File: src/rtl/spart_pkg.sv
// Shared types and constants for the SPART receive path.
//   rx_state_t  : receiver FSM states
//   PARITY_EVEN : parity-select value for even parity
//   PARITY_ODD  : parity-select value for odd parity
package spart_pkg;

    typedef enum logic [2:0] {
        StIdle,
        StStart,
        StData,
        StParity,
        StStop
    } rx_state_t;

    localparam logic PARITY_EVEN = 1'b0;
    localparam logic PARITY_ODD  = 1'b1;

endpackage

File: src/rtl/spart_fifo.sv
// Small synchronous FIFO for received SPART words.
//   clk, rst : clock and synchronous active-high reset (clears storage, pointers, count)
//   push     : write wdata; ignored when full unless a pop happens in the same cycle
//   pop      : drop the head entry; ignored when empty
//   wdata    : word to write
//   head     : current head entry, all zeros when empty
//   full     : DEPTH entries held
//   empty    : no entries held
module spart_fifo #(
    parameter int unsigned WIDTH = 8,
    parameter int unsigned DEPTH = 4
) (
    input  logic             clk,
    input  logic             rst,
    input  logic             push,
    input  logic             pop,
    input  logic [WIDTH-1:0] wdata,
    output logic [WIDTH-1:0] head,
    output logic             full,
    output logic             empty
);

    localparam int unsigned PtrW = $clog2(DEPTH);
    localparam logic [PtrW:0] CountFull = (PtrW + 1)'(DEPTH);

    logic [WIDTH-1:0] mem_q [DEPTH];
    logic [PtrW-1:0]  wr_ptr_q;
    logic [PtrW-1:0]  rd_ptr_q;
    logic [PtrW:0]    count_q;
    logic             do_pop;
    logic             do_push;

    assign empty   = (count_q == '0);
    assign full    = (count_q == CountFull);
    assign do_pop  = pop && !empty;
    // A pop from a full FIFO frees the slot the simultaneous push needs.
    assign do_push = push && (!full || do_pop);
    assign head    = empty ? '0 : mem_q[rd_ptr_q];

    always_ff @(posedge clk) begin
        if (rst) begin
            mem_q    <= '{default: '0};
            wr_ptr_q <= '0;
            rd_ptr_q <= '0;
            count_q  <= '0;
        end else begin
            if (do_push) begin
                mem_q[wr_ptr_q] <= wdata;
                wr_ptr_q        <= wr_ptr_q + 1'b1;
            end
            if (do_pop) begin
                rd_ptr_q <= rd_ptr_q + 1'b1;
            end
            case ({do_push, do_pop})
                2'b10:   count_q <= count_q + 1'b1;
                2'b01:   count_q <= count_q - 1'b1;
                default: count_q <= count_q;
            endcase
        end
    end

endmodule

File: src/rtl/spart_rx.sv
// SPART serial receiver: 2-flop line synchroniser, 3-sample majority voter, frame FSM,
// receive FIFO and sticky error flags.
//   clk, rst   : clock and synchronous active-high reset
//   baud_en    : oversample tick (OVERSAMPLE per bit)
//   rxd        : asynchronous serial line, idles high
//   rd         : pop the FIFO head (ignored when empty)
//   err_clr    : clear all sticky error flags (a same-cycle set wins)
//   dout       : FIFO head word, zero when empty
//   rda        : FIFO non-empty
//   frame_err  : sticky, stop bit sampled 0
//   parity_err : sticky, parity mismatch
//   overrun    : sticky, word dropped because the FIFO was full
module spart_rx #(
    parameter int unsigned DATA_BITS  = 8,
    parameter int unsigned OVERSAMPLE = 16,
    parameter int unsigned FIFO_DEPTH = 4,
    parameter int unsigned PARITY_EN  = 0,
    parameter int unsigned PARITY_ODD = 0
) (
    input  logic                 clk,
    input  logic                 rst,
    input  logic                 baud_en,
    input  logic                 rxd,
    input  logic                 rd,
    input  logic                 err_clr,
    output logic [DATA_BITS-1:0] dout,
    output logic                 rda,
    output logic                 frame_err,
    output logic                 parity_err,
    output logic                 overrun
);

    import spart_pkg::*;

    localparam int unsigned SW = $clog2(OVERSAMPLE);
    localparam int unsigned BW = $clog2(DATA_BITS + 1);
    localparam logic [SW-1:0] SMidM1 = SW'(OVERSAMPLE / 2 - 1);
    localparam logic [SW-1:0] SMid   = SW'(OVERSAMPLE / 2);
    localparam logic [SW-1:0] SMidP1 = SW'(OVERSAMPLE / 2 + 1);
    localparam logic [SW-1:0] SLast  = SW'(OVERSAMPLE - 1);
    localparam logic [BW-1:0] BLast  = BW'(DATA_BITS);
    localparam logic ParitySel = (PARITY_ODD != 0) ? spart_pkg::PARITY_ODD : PARITY_EVEN;

    rx_state_t            state_q;
    logic [1:0]           sync_q;
    logic [SW-1:0]        s_cnt_q;
    logic [BW-1:0]        bit_cnt_q;
    logic [1:0]           vote_q;
    logic [DATA_BITS-1:0] shift_q;
    logic                 pe_pending_q;
    logic                 frame_err_q;
    logic                 parity_err_q;
    logic                 overrun_q;

    logic rxd_s;
    logic decide;
    logic at_last;
    logic bit_val;
    logic push;
    logic fifo_full;
    logic fifo_empty;

    assign rxd_s   = sync_q[1];
    assign decide  = baud_en && (state_q != StIdle) && (s_cnt_q == SMidP1);
    assign at_last = (s_cnt_q == SLast);
    // Majority of the two stored samples and the live third sample.
    assign bit_val = (vote_q[0] & vote_q[1]) | (vote_q[0] & rxd_s) | (vote_q[1] & rxd_s);
    // Push at the stop-bit decision rather than the end of the stop bit.
    assign push    = decide && (state_q == StStop);

    spart_fifo #(
        .WIDTH (DATA_BITS),
        .DEPTH (FIFO_DEPTH)
    ) u_fifo (
        .clk   (clk),
        .rst   (rst),
        .push  (push),
        .pop   (rd),
        .wdata (shift_q),
        .head  (dout),
        .full  (fifo_full),
        .empty (fifo_empty)
    );

    assign rda        = !fifo_empty;
    assign frame_err  = frame_err_q;
    assign parity_err = parity_err_q;
    assign overrun    = overrun_q;

    always_ff @(posedge clk) begin
        if (rst) begin
            state_q      <= StIdle;
            sync_q       <= 2'b11;
            s_cnt_q      <= '0;
            bit_cnt_q    <= '0;
            vote_q       <= 2'b11;
            shift_q      <= '0;
            pe_pending_q <= 1'b0;
            frame_err_q  <= 1'b0;
            parity_err_q <= 1'b0;
            overrun_q    <= 1'b0;
        end else begin
            sync_q <= {sync_q[0], rxd};

            // Clear first so that a same-cycle set below takes priority.
            if (err_clr) begin
                frame_err_q  <= 1'b0;
                parity_err_q <= 1'b0;
                overrun_q    <= 1'b0;
            end
            if (push && !bit_val) begin
                frame_err_q <= 1'b1;
            end
            if (push && pe_pending_q) begin
                parity_err_q <= 1'b1;
            end
            // A simultaneous rd makes room, so only a push without rd into a full FIFO drops.
            if (push && fifo_full && !rd) begin
                overrun_q <= 1'b1;
            end

            if (baud_en) begin
                if (state_q != StIdle) begin
                    s_cnt_q <= at_last ? '0 : s_cnt_q + 1'b1;
                    if (s_cnt_q == SMidM1) vote_q[0] <= rxd_s;
                    if (s_cnt_q == SMid)   vote_q[1] <= rxd_s;
                end

                unique case (state_q)
                    StIdle: begin
                        if (!rxd_s) begin
                            state_q      <= StStart;
                            s_cnt_q      <= '0;
                            pe_pending_q <= 1'b0;
                        end
                    end
                    StStart: begin
                        if (decide && bit_val) begin
                            state_q <= StIdle;  // false start
                        end else if (at_last) begin
                            state_q   <= StData;
                            bit_cnt_q <= '0;
                        end
                    end
                    StData: begin
                        if (decide) begin
                            shift_q   <= {bit_val, shift_q[DATA_BITS-1:1]};
                            bit_cnt_q <= bit_cnt_q + 1'b1;
                        end
                        if (at_last && (bit_cnt_q == BLast)) begin
                            state_q <= (PARITY_EN != 0) ? StParity : StStop;
                        end
                    end
                    StParity: begin
                        if (decide && (bit_val != ((^shift_q) ^ ParitySel))) begin
                            pe_pending_q <= 1'b1;
                        end
                        if (at_last) begin
                            state_q <= StStop;
                        end
                    end
                    StStop: begin
                        if (decide) begin
                            state_q <= StIdle;
                        end
                    end
                    default: state_q <= StIdle;
                endcase
            end
        end
    end

endmodule

File: config.mk
export PLATFORM = asap7
export DESIGN_NAME = spart_rx
export DESIGN_NICKNAME = d
export VERILOG_FILES = /design/src/rtl/spart_pkg.sv /design/src/rtl/spart_fifo.sv /design/src/rtl/spart_rx.sv
export SDC_FILE = /design/constraint.sdc
export NUM_CORES = 1
export LEC_CHECK = 0
export BUFFER_PORTS_ARGS = -buffer_cell BUFx2_ASAP7_75t_R
export CAP_MARGIN = 20
export CORE_UTILIZATION = 40
export CORNER = TC
export DETAILED_ROUTE_END_ITERATION = 6
export PLACE_DENSITY = 0.67
export SYNTH_ARGS = -nofsm -noshare
export SYNTH_HDL_FRONTEND = slang
export SYNTH_SLANG_ARGS = --single-unit
File: constraint.sdc
# times in ps, capacitances in fF
create_clock -name clk -period 270 [get_ports clk]
set_input_delay 67.5 -clock clk [delete_from_list [all_inputs] [get_ports clk]]
set_output_delay 67.5 -clock clk [all_outputs]
set_load 2 [all_outputs]
# == Word-level counts from Yosys, hierarchy flattened ==
# Index checks and enable logic that the tools add are counted.
# totals
reg_bits,66
in_bits,6
out_inout_bits,12
elab_cells,120
# classes
add_sub_neg,6
n_lt_le_gt_ge,3
n_eq_ne,22
mux,30
n_bitwise,7
reduce_logical,34
# ops
op,count
32-bit bitwise mux,1
8-bit 2-to-1 mux,4
4-bit 2-to-1 mux,7
3-bit 2-to-1 mux,6
8-bit binary-select mux with 2-bit select,1
8-bit demux with 2-bit select,1
4-bit == test (second input constant),4
2-bit inequality test (second input constant),8
3-bit one-hot mux with 5 select lines,1
1-bit logical AND,13
2-bit nonzero test,6
3-bit AND reduction,3
4-bit by 1-bit adder with 4-bit output (second input constant),2
4-bit one-hot mux with 2 select lines,1
8-bit parity,1
3-bit by 2-bit == test with 1-bit output (second input constant),2
3-bit == test (second input constant),2
3-bit >= comparator (second input constant),2
3-bit logical NOT,2
1-bit 2-to-1 mux,6
2-bit NOT with 3-bit output,2
3-bit one-hot mux with 2 select lines,1
6-bit AND reduction,1
5-bit AND reduction,1
other kinds (17),24

# == Longest topological paths before layout ==
# Gate-level depths: netlist of run 1.
# depth
word_depth,7
mapped_depth,8
depth_no_buf,6

# == Hierarchy ==
# Synthesis of run 1 repeated with hierarchy kept, for this count alone.
# hier_totals
cells_unflattened,415
area_unflattened_um2,51.963
# modules_own_cells
module,n_inst,cells_per_inst,area_each_um2,seq_area_each_um2
spart_fifo,1,244,30.647,11.372
spart_rx,1,171,21.316,7.873

# == Worst setup path after synthesis of run 1 ==
# Ideal clock, no wire load.
# synth_timing
path_type,flip-flop to flip-flop
start,register state_q[0]
end,register bit_cnt_q[2]
setup_time_ps,21.6
arrival_time_ps,277.1
required_time_ps,248.4
path_slack_ps,-28.8
path_stages_with_launch,9
path_buffers,3
synth_period_minus_slack_ps,298.8
cell_sequence,DFFHQNx1 BUFx6f AND3x2 OR5x1 BUFx6f OR2x2 BUFx6f OR4x1 AOI21x1
# synth_via
elab_chain_len,6
elab_cells_between_ends,12
cone_classes,eq/ne: 5; mux: 1; reduce/logical: 6
# synth_rtl
item,line,text
"start, declared",spart_rx.sv:44,rx_state_t state_q;
"start signal, assigned",spart_rx.sv:92,state_q <= StIdle;
"start signal, assigned",spart_rx.sv:132,state_q <= StStart;
"start signal, assigned",spart_rx.sv:139,state_q <= StIdle;
3-bit nonzero test,spart_rx.sv:64,assign decide = baud_en && (state_q != StIdle) && (s_cnt_q == SMidP1);
1-bit logical AND (2 in a row),spart_rx.sv:64,
1-bit logical AND,spart_rx.sv:138,if (decide && bit_val) begin
2-bit inequality test (no source line),-,
5-bit AND reduction (no source line),-,
"end signal, assigned",spart_rx.sv:148,bit_cnt_q <= bit_cnt_q + 1'b1;
"end, declared",spart_rx.sv:47,logic [BW-1:0] bit_cnt_q;
# Parallel ways exist; a longest one is shown, timed or not.
# A chain may end at the register's enable or synchronous reset.

# == Final worst setup path of run 1 ==
# layout_timing
start,register u_fifo.rd_ptr_q[0]
end,output dout[5]
# layout_via
elab_chain_len,5
# layout_rtl
item,line,text
"start, declared",spart_fifo.sv:28,logic [PtrW-1:0] rd_ptr_q;
"start signal, assigned",spart_fifo.sv:52,rd_ptr_q <= rd_ptr_q + 1'b1;
2-bit NOT with 3-bit output (implied by the code),spart_fifo.sv:38,assign head = empty ? '0 : mem_q[rd_ptr_q];
8-bit binary-select mux with 2-bit select,spart_fifo.sv:38,
8-bit 2-to-1 mux (implied by the code) (2 in a row),spart_fifo.sv:38,
8-bit 2-to-1 mux,spart_fifo.sv:38,
"end, declared",spart_rx.sv:26,"output logic [DATA_BITS-1:0] dout,"
# No other way between the ends. The select of a mux whose other input is x is not followed.

==> impl_summary.md, run 1 <==
Finish
The net count of the finished layout is 461. The layout has 609 filler cells. The ratio of cells with drive above 1 in the final layout is 39.6%.

Compared with the post-synthesis result, the final layout area differs by 18.8%. 0 antenna diodes ended up in the layout. For this run, the share of the core covered by cells in the final layout is 48.6%.

GRT
The first global-routing pass estimated 1520 um of wire. Global routing finished with a remaining overflow of 0. The number of global-route vias before repair was 3,411. The pin count of the biggest net entering global routing is 54. Across every metal layer, demand over resource in global routing totals 6.62%.

Hold path
The path type of the worst min-delay path is in2reg.

Timing
For the finished layout, the period the worst path requires is 321 ps. The final-report max-slew violation count came to 0. Setup violations remaining at the end of the flow were counted as 52.

The transition time at the pin with the least slew margin is 93.2 ps. The share of the clock period used by the worst path is 119%. The worst pin sits at a relative slew slack of 70.9%. For this run, the top clock speed supported by timing is 3.12 GHz. The hold violation count in the final report is 0.

Setup total negative slack on the finished layout was measured at -709 ps. The clock tree skew after final layout is 3.49 ps. Setup repair after global routing could not meet its margin everywhere. The smallest setup slack after layout is -51.0 ps.

Critical path
The worst setup path is captured at an output pin. The classification of the worst setup path is reg2out. The critical path required time is 203 ps. Traced cell by cell, the critical path runs through BUFx10 > NAND2x1 > OA211x2 > OA21x2 > BUFx2.

Data on the critical path arrives at its endpoint at 253 ps. The maximum fanout count along the critical path is 34. STA classifies the critical path startpoint as a register. The number of buffer and inverter stages on the critical path is 2.

Among cell families on the critical path, the largest total delay comes from compound AO/OA/AOI/OAI gates. The largest single stage delay on the critical path is 55 ps. The slowest cell on the critical path is DFFHQNx1.

Synth
Among all flip-flop cells after synthesis, the most frequent one is DFFHQNx1. The cell type contributing the most total cell area after synthesis is DFFHQNx1. The synthesized netlist contains 38 unique library cells. The synthesized flop and latch total is 66. In this run the cell area of the synthesized design comes to 50.8 um2. The post-synthesis cell count is 397.

The post-synthesis async set-or-reset flop share is 0%. The fraction of synthesized cell area taken by the top area cell type is 37.9%. Sequential elements use 37.9% of the synthesized area. In this run the mean area of a mapped cell was 0.128 um2. For this run, the number of Yosys warnings is 1.

After synthesis, the cell types taking the most area are DFFHQNx1, OAI21x1, OR3x1, NAND2x1, OA211x2. When the netlist entered floorplanning its net count stood at 403.

Clocking
The clock root buffer is BUFx4. Clock tree synthesis found a total of 66 sinks. The clock tree from TritonCTS is built. The clock latency of the later-clocked register in the worst-skew pair is 62 ps.

TritonCTS created 9 clock buffers. The maximum number of buffers from clock root to sink is 2. The hold buffer count at CTS is 0. The number of H-tree branching levels is 3.

After clock tree synthesis, the clock-pin slew on the worst setup and hold paths is 21 ps.

Route
The average wire length per cell after detail routing is 1.68 um. The overall routed net length is 913 um. In this run, the number of DRC markers left after iteration 0 of detailed routing was 90. The number of detailed-route iterations in the first pass is 4. The number of remaining DRC errors is 0. Using the TritonRoute via totals, the vias-per-cell ratio works out to 6.65. The number of nets with antenna violations after detailed routing is 0. The detailed router placed 3,602 vias in this run.

Power
The net switching power figure is 0.000157 W. The proportion of power drawn by the clock network is 34.4%. The total power draw is 0.000596 W. The part of the total power dissipated in combinational logic is 16.0%. The power per unit of standard cell area is 9870 nW/um2. The internal power of the cells totals 0.000439 W. The switching share of power is 26.3%. The sequential share of power is 49.6%. The worst-case vdd ir drop is 0.00474 V. The leakage power of the design is 66.1 nW.

Flow run
Max-cap violations in this run came to 0.

Floorplan
The count of pins on the block boundary is 18. The y dimension of the die is 13.3 um. In this run the core area contains 41 standard-cell rows. The initial utilization of the core area, before any placement, comes to 40.9%. The die extent in x is 13.3 um.

The core region is 124 um2. The die outline area is 176 um2.

Placement
The final estimated routing congestion in global placement is 0.516. The number of buffers added on ports is 17. Detailed placement ended at an HPWL of 642 um.

Outcome
The checks that failed: setup timing. The flow ran to the end, but the final reports show violations.
through the flow:
stage                     cells  instance area [um2]  hold WS, ps  setup slack (ps)
final                       542                 60.4         25.7             -51.0
after global routing        542                 60.4         22.2             -62.0
after CTS                   533                 59.4         23.8             -52.2
after detailed placement    510                 56.1         47.1             -49.1
after global placement      510                 56.1         46.9             -47.9
after floorplan             397                 50.9         45.7             -20.7
cell usage after synthesis (4+ instances only):
library cell	instances
DFFHQNx1	66
OR3x1	43
INVx1	41
NAND2x1	40
OAI21x1	37
OA211x2	29
BUFx2	20
OA21x2	17
OR2x2	16
NOR2x1	15
AND3x1	9
XNOR2x2	9
AO21x1	8
OR4x1	7
AND2x2	5
BUFx6f	4
what timing repair did:
action,CTS,global route
setup endpoints to repair,55,63
setup buffers,4,9
gates resized for setup,18,4
cloned,3,0
pin swaps,48,25
power groups by stage:
stage / registers (W) / logic, W / clock network [W]
4_1_cts: 0.000296 / 0.0000932 / 0.000207
3_3_place_gp: 0.000308 / 0.0000808 / 0
5_1_grt: 0.000296 / 0.000100 / 0.000216
6_report: 0.000296 / 0.0000953 / 0.000205
3_5_place_dp: 0.000308 / 0.0000814 / 0
2_1_floorplan: 0.000307 / 0.0000673 / 0
kinds of logic after synthesis:
| group | share of synthesized area (%) |
|---|---|
| AND/OR/NAND/NOR | 27.9 |
| AO/OA/AOI/OAI | 22.7 |
| buffers and inverters | 7.77 |
| flip-flops | 37.9 |
| XOR/XNOR | 3.50 |
| adder cells (fa/ha/maj) | 0.258 |
layout make-up:
class | count | area (um2) | share of cell area, %
clock buffers | 13 | 1.43 | 2.37
flip-flops and latches | 66 | 19.2 | 31.9
inverters | 41 | 1.81 | 2.99
well taps | 82 | 2.39 | 3.96
repair buffers | 70 | 6.77 | 11.2
clock inverters | 3 | 0.248 | 0.411
multi-input cells | 267 | 28.5 | 47.2
path summary, 6_finish.rpt:
check                     startpoint           end  slack (ps)  cells past startpoint
setup reg to reg          s_cnt_q[2]  bit_cnt_q[2]         -17                      7
hold / removal                   rxd     sync_q[0]          26                      2
hold reg to reg            sync_q[0]     sync_q[1]          46                      1
setup / recovery  u_fifo.rd_ptr_q[0]       dout[5]         -51                      5
sequential cells by signal, summed over array words and instances, names as in the netlist:
name	flops
u_fifo.wr_ptr_q	2
u_fifo.mem_q	32
u_fifo.rd_ptr_q	2
state_q	3
pe_pending_q	1
shift_q	8
parity_err	1
bit_cnt_q	4
sync_q	2
u_fifo.count_q	3
s_cnt_q	4
overrun	1
frame_err	1
vote_q	2
layer usage:
metal / wire length [um] / global-route usage, %
M2: 374 / 14.8
M3: 456 / 13.3
M4: 53 / 1.50
M5: 29 / 2.81
M6: 0 / 0
M7: 0 / 0
cells in the final DEF, fill, tap and decap left out, types with 2 or more instances in the layout:
cell type,netlist,final
DFFHQNx1,66,66
OR3x1,43,43
INVx1,41,40
NAND2x1,40,40
BUFx3,0,40
OAI21x1,37,37
OA211x2,29,29
OA21x2,17,17
BUFx2,20,17
OR2x2,16,14
BUFx6f,4,13
NOR2x1,15,12
AND3x1,9,9
XNOR2x2,9,9
BUFx4,0,9
AO21x1,8,8
OR4x1,7,7
AND2x2,5,5
OR2x6,0,4
NOR2x2,1,4
AOI21x1,3,3
AND3x2,2,2
NOR3x1,2,2
AND4x1,2,2
NAND2x2,2,2
AND4x2,2,2
BUFx10,0,2
INVx3,0,2
BUFx4f,1,2
(Power assumes the default switching activity.)
==> run 2: changes to the inputs <==
- SETUP_SLACK_MARGIN: not set -> 40.0
==> impl_summary.md, run 2 (synthesis results as in run 1) <==
Placement
After detailed placement, the total cell area comes to 56.4 um2. At the end of routability-driven placement, the weighted congestion stood at 0.511. Input and output buffers added on the ports amount to 17. The HPWL after detailed placement is 639 um.

The pre-CTS worst setup slack is -52.0 ps.

Finish
After routing the design area is 63.8 um2. Relative to the synthesized area, the layout overhead comes to 25.5%. The number of fill cells is 627.

The most common cell after layout, fill and taps aside is DFFHQNx1. The library cells used most frequently in the layout, excluding fill and tap cells, are DFFHQNx1, BUFx3, OR3x1. The net count of the finished layout is 482. The number of flip-flops under the largest register name is 32.

Across the whole layout, storage elements account for 19.2 um2. The largest registers in the layout are u_fifo.mem_q x32, shift_q x8. The multi-input combinational cells in the finished layout cover a total of 29.0 um2. The antenna diode count is 0. The register containing the most flip-flops in the final layout is u_fifo.mem_q. In the final layout, the share of cells above drive strength 1 is 44.1%.

Route
The average wire length per cell after detail routing is 1.72 um. The total via count after detailed routing is 3,705. For this block, wires on M2 add up to 383 um. The number of nets with antenna violations after detailed routing is 0. The sum of M4 wire segment lengths after detailed routing is 66 um. Summed over all nets, wire length on M3 after detailed routing comes to 495 um.

Dividing the detail-routed via count by the number of cells gives 6.58. The number of remaining DRC errors is 0. The top layer used by detailed routing is M5. The number of detailed-route iterations in the first pass is 3. After detailed routing, the total wire length is 969 um. The first routing iteration left 65 violations.

Floorplan
From bottom edge to top edge, the die measures 13.3 um. The count of pins on the block boundary is 18. From left edge to right edge, the die measures 13.3 um.

The floorplan step defined a core boundary enclosing 124 um2. The effective utilization at floorplan is 40.9%. The die covers 176 um2. Row generation in the floorplan step produced 41 rows.

Clocking
The number of clock sinks seen by CTS is 66. The clock-pin transition on the worst setup and hold timing paths is 21 ps. The maximum number of buffers from clock root to sink is 2. The H-tree generated during clock tree synthesis spans 3 levels. The clock root buffer is BUFx4. The hold buffer count at CTS is 0. The clock reaches the later pin of the worst-skew pair after 63 ps.

The clock tree from TritonCTS is built. In this run, CTS created clock tree buffers numbering 9.

Power
The total power draw is 0.000639 W. Power spread over the standard cell area amounts to 10,000 nW/um2. In this run the static leakage power is 74.1 nW. Across the VDD grid, the largest voltage drop is 0.00557 V.

Timing
Between clock sinks in the finished design, the worst skew comes to 3.73 ps. The final-report max-slew violation count is 0. At the pin with the least slew margin, the transition time is 91.6 ps.

Setup repair after global routing could not meet its margin everywhere. Across all setup checks in the final design, the least slack found is -52.7 ps. The sum of negative setup slack is -1076 ps. The share of the clock period used by the worst path is 120%. The number of failing setup endpoints in the final timing report is 52. The max-slew headroom at the worst pin is 71.4%. The maximum clock frequency is 3.10 GHz.

The hold violation count in the final report is 0. The routed design could run at a clock period as short as 323 ps.

Critical path
The category of the worst setup path launch point is a register. On the critical path the largest part of the delay comes from compound AO/OA/AOI/OAI gates. Walking the worst path, the cells encountered are BUFx10 > NAND2x1 > OA211x2 > OA21x2 > BUFx2.

The slowest cell on the critical path is DFFHQNx1. The worst setup path is of the reg2out kind. The maximum fanout count along the critical path is 34. Together, buffers and inverters on the worst path number 2.

STA puts the critical path data arrival time at 255 ps. STA puts the critical path data required time at 203 ps. The largest stage delay on the critical path is 56 ps. The endpoint class of the critical path is an output pin.

GRT
The first-pass GRT wire length is 1630 um. Global routing used 7.10% of the available tracks across all layers. Summed over all layers, the global routing overflow is 0. The number of global-route vias before repair came to 3,495. Entering global routing, the biggest net connects 54 pins.

Hold path
The path type of the worst min-delay path is in2reg.

Outcome
The flow ran to the end, but the final reports show violations. The checks that failed: setup timing.

Flow run
The number of max-cap violations is 0.
run 2: routing by layer:
layer | track usage (%) | vias up
M7 | 0 | -
M3 | 14.4 | 138
M2 | 15.8 | 2029
M4 | 2.10 | 25
M6 | 0 | 0
M1 | - | 1513
M5 | 2.41 | 0
run 2: timing repair:
action                     CTS  global route
pin swaps                   78            20
setup buffers               23             7
gates resized for setup     33            18
gates cloned                 4             0
setup endpoints to repair   68            72
run 2: final cells by class:
class | count | share of cell area (%)
clock buffers | 16 | 2.93
repair buffers | 91 | 14.8
well taps | 82 | 3.75
multi-input cells | 267 | 45.4
inverters | 41 | 2.95
flip-flops and latches | 66 | 30.2
run 2: worst paths after layout:
| check | startpoint | endpoint | slack (ps) | cells past startpoint |
|---|---|---|---|---|
| setup / recovery | u_fifo.rd_ptr_q[0] | dout[2] | -53 | 5 |
| hold / removal | rxd | sync_q[0] | 26 | 2 |
| setup reg to reg | s_cnt_q[2] | u_fifo.mem_q[19] | -21 | 5 |
| hold reg to reg | sync_q[0] | sync_q[1] | 47 | 1 |
run 2: power breakdown:
group          internal, W  total (W)  leakage [nW]  switching [W]
clock             0.000123   0.000225          2.34       0.000102
combinational    0.0000640   0.000118          57.3      0.0000540
sequential        0.000294   0.000296          14.4     0.00000202
total             0.000481   0.000639          74.1       0.000158
run 2: metrics by stage:
step	utilization [%]	hold WS (ps)	cells
2_1_floorplan	-	45.7	397
3_3_place_gp	45.3	47.1	513
3_5_place_dp	45.3	47.1	513
4_1_cts	50.3	25.2	556
5_1_grt	51.3	22.1	563
6_report	51.3	26.4	563
==> run 3: changes to the inputs <==
- SYNTH_HIERARCHICAL: not set -> 1
- SYNTH_MINIMUM_KEEP_SIZE: not set -> 0
==> impl_summary.md, run 3 <==
Route
For this run, design rule violations remaining after detail routing come to 0. The detail route stage leaves a number of antenna-violating nets equal to 0. The average wire length per cell after detail routing is 1.82 um. Summed over all nets, wire length on M4 after detailed routing comes to 70 um. The total M3 wirelength after detailed routing is 539 um. The post-detailed-route via-to-cell ratio is 6.71.

After the first detailed-routing iteration, the DRC count stood at 80. The final layout contains routed wiring with a total length of 1040 um. The total via count after detailed routing is 3,829. The first TritonRoute pass finished after 4 iterations. In the final routing, the length of wire on M2 measures 410 um.

Placement
Input and output buffers added on the ports amount to 17. After legalization and detailed placement, the total HPWL measured 694 um. At the end of routability-driven placement, the weighted congestion stood at 0.525.

Synth
Averaged over all synthesized cells, the footprint is 0.125 um2. After synthesis, the largest family of logic cells by area is compound AO/OA/AOI/OAI gates. Synthesis inferred 66 register bits. Sorting the synthesized cells by how often they occur yields INVx1, DFFHQNx1, OA211x2, NAND2x1, AO21x1.

The share of synthesized cell area in full adder, half adder and majority cells is 0.253%. The most common cell in the synthesized netlist is INVx1. The synthesized netlist devotes 21.4% of its cell area to simple gates.

The number of library cell types mapped by synthesis is 39. The xor/xnor cell area share of the yosys netlist is 3.42%. For this run, the register share of the synthesized area comes to 37.0%.

The post-synthesis compound-gate area fraction is 27.4%. The cell area after technology mapping is 52.0 um2. The number of warnings issued by yosys is 33.

The fraction of synthesized cell area taken by the top area cell type is 37.0%. Of all cell types, the one taking the most synthesized area is DFFHQNx1. Of all flip-flops after synthesis, the portion carrying an async set or reset was 0%. By area the synthesized netlist is led by DFFHQNx1, OA211x2, INVx1, NAND2x1, AO21x1. In the synthesized netlist, the number of instances is 415. The number of nets handed over by synthesis was 421. The most frequently used flop master after synthesis is DFFHQNx1.

Timing
The smallest setup slack after layout is -55.1 ps. The share of the clock period used by the worst path is 120%. Setup repair after global routing could not meet its margin everywhere. The number of failing setup endpoints in the final timing report is 61. The clock tree skew after final layout is 3.81 ps. At the pin with the least slew margin, the transition time is 90.0 ps.

The maximum clock frequency is 3.08 GHz. The final-report max-slew violation count is 0. Headroom to the max-slew limit came out at 71.9%. The smallest clock period supported by the final layout is computed as 325 ps. The hold violation count in the final report is 0.

Finish
After the last flow step, the layout net total stands at 490. The layout has 627 filler cells. In the final layout, the registers with the most flip-flops are u_fifo/mem_q x32, shift_q x8. The multi-input logic area is 28.7 um2. The area taken by flip-flops and latches is 19.2 um2. The register containing the most flip-flops in the final layout is u_fifo/mem_q. Leaving out fill and tap cells, the most frequent cell in the layout is DFFHQNx1.

Of the cells placed in the final design, the portion with a size suffix greater than 1 is 45.2%. The final core utilization is 51.2%. The library cells used most frequently in the layout, excluding fill and tap cells, are DFFHQNx1, INVx1, OA211x2. The number of flip-flops under the largest register name is 32. The antenna diode count is 0. Compared with the post-synthesis result, the final layout area differs by 23.6%.

GRT
The number of global-route vias before repair is 3,580. Summed over all layers, the global routing overflow is 0. Entering global routing, the biggest net connects 35 pins.

The global-route total usage across every layer is 7.19%. The first-pass GRT wire length is 1640 um.

Power
The share of total power dissipated in sequential elements is 49.0%. The proportion of power drawn by the clock network is 47.3%. The internal power of the cells totals 0.000470 W. The analysis attributes to net switching a power of 0.000119 W. Of the total power, combinational logic draws 3.7%.

Total power for the finished layout comes to 0.000589 W. In this run the power density over the cells is 9170 nW/um2. The switching share of power is 20.2%.

Across the VDD grid, the largest voltage drop is 0.00289 V. The leakage power of the design is 75.1 nW.

Clocking
Clock tree synthesis found a total of 66 sinks. The number of H-tree branching levels is 3. The maximum number of buffers from clock root to sink is 2.

The TritonCTS buffer count is 9. The later pin in the worst-skew pair is clocked with a latency of 63 ps. TritonCTS built the clock tree. The root buffer cell chosen for the clock tree is BUFx4. The clock-pin transition on the worst setup and hold timing paths is 21 ps.

Floorplan
The area of the core region is 126 um2. The y dimension of the die is 13.4 um. From left edge to right edge, the die measures 13.4 um. During I/O placement, the number of pins put on the boundary was 18. Once the floorplan was initialized, standard cells occupied 41.4% of the core.

The die outline area is 179 um2. After floorplanning, the core was divided into 41 placement rows.

Critical path
The category of the worst setup path launch point is a register. The endpoint class of the critical path is a register. Of all nets on the critical path, the largest fanout is 8. For the worst setup path, the data arrival time is 374 ps. The critical path is of the reg2reg type.

The critical path required time is 319 ps.

Outcome
The run finished, with violations left. The checks that failed: setup timing.

Hold path
The path type of the worst min-delay path is in2reg.

Flow run
Max-cap violations in this run came to 0.
## run 3: cell count changes after synthesis, moves of 5 or more
cell | previous run | this run
AOI221x1 | 1 | 9
AND3x1 | 9 | 14
NAND2x1 | 40 | 32
INVx1 | 41 | 68
OA211x2 | 29 | 49
OR3x1 | 43 | 21
AO21x1 | 8 | 26
OAI21x1 | 37 | 5
OR2x2 | 16 | 5
## run 3: cells by family after synthesis
kind of cell / after synthesis
compound gates: 122
xor+xnor: 11
flops: 66
fa+ha+maj: 1
simple gates: 118
buf+inv: 97
## run 3: final cells by class
type | count | area share [%]
Inverter | 71 | 5.20
Timing Repair Buffer | 80 | 12.7
Tap cell | 82 | 3.72
Clock buffer | 15 | 3.65
Sequential cell | 66 | 30.0
Clock inverter | 1 | 0.114
Multi-Input combinational cell | 256 | 44.7
## run 3: through the flow
| step | hold slack, ps | TNS [ps] | cell area (um2) | setup WS (ps) | instances |
|---|---|---|---|---|---|
| global route | 19.7 | -2809 | 64.2 | -63.9 | 571 |
| finish | 24.9 | -2391 | 64.2 | -55.1 | 571 |
| global placement | 46.5 | -3147 | 57.2 | -86.3 | 528 |
| CTS | 22.8 | -2064 | 62.0 | -52.8 | 562 |
| detailed placement | 46.9 | -3276 | 57.2 | -90.1 | 528 |
| floorplan | 45.7 | -3483 | 52.5 | -100 | 415 |
## run 3: final timing paths
kind	start	to	slack [ps]	depth (start not counted)
max	state_q[1]	u_fifo/mem_q[0]	-55	8
min	rxd	sync_q[0]	25	2
max reg2reg	state_q[1]	u_fifo/mem_q[0]	-55	8
min reg2reg	sync_q[0]	sync_q[1]	45	1
## run 3: layer usage
layer	share of wire (%)	global-route usage, %	up-vias
M4	6.7	2.70	23
M5	1.9	1.77	0
M6	0	0	0
M3	52	14.9	149
M1	-	-	1575
M7	0	0	-
M2	39	15.6	2082
## run 3: critical path: stages (launching register included)
cell and delay [ps]:
DFFHQNx1 56, AND3x2 25, OR5x1 48, OR4x1 45, INVx2 19, INVx2 14
BUFx6f 20, OR4x2 62, AOI221x1 21
## run 3: power by group through the flow
stage | registers, W | clock network, W | logic, W
floorplan | 0.000301 | 0 | 0.0000134
global placement | 0.000301 | 0 | 0.0000204
detailed placement | 0.000301 | 0 | 0.0000205
CTS | 0.000289 | 0.000282 | 0.0000216
global route | 0.000288 | 0.000291 | 0.0000229
finish | 0.000289 | 0.000279 | 0.0000218
## run 3: timing repair
item / 4_1_cts / 5_1_grt
setup buffers: 14 / 7
endpoints found under the setup margin: 67 / 68
gates cloned: 4 / 2
resized for setup: 25 / 28
pin swaps: 37 / 17
hold buffers: 0 / 0
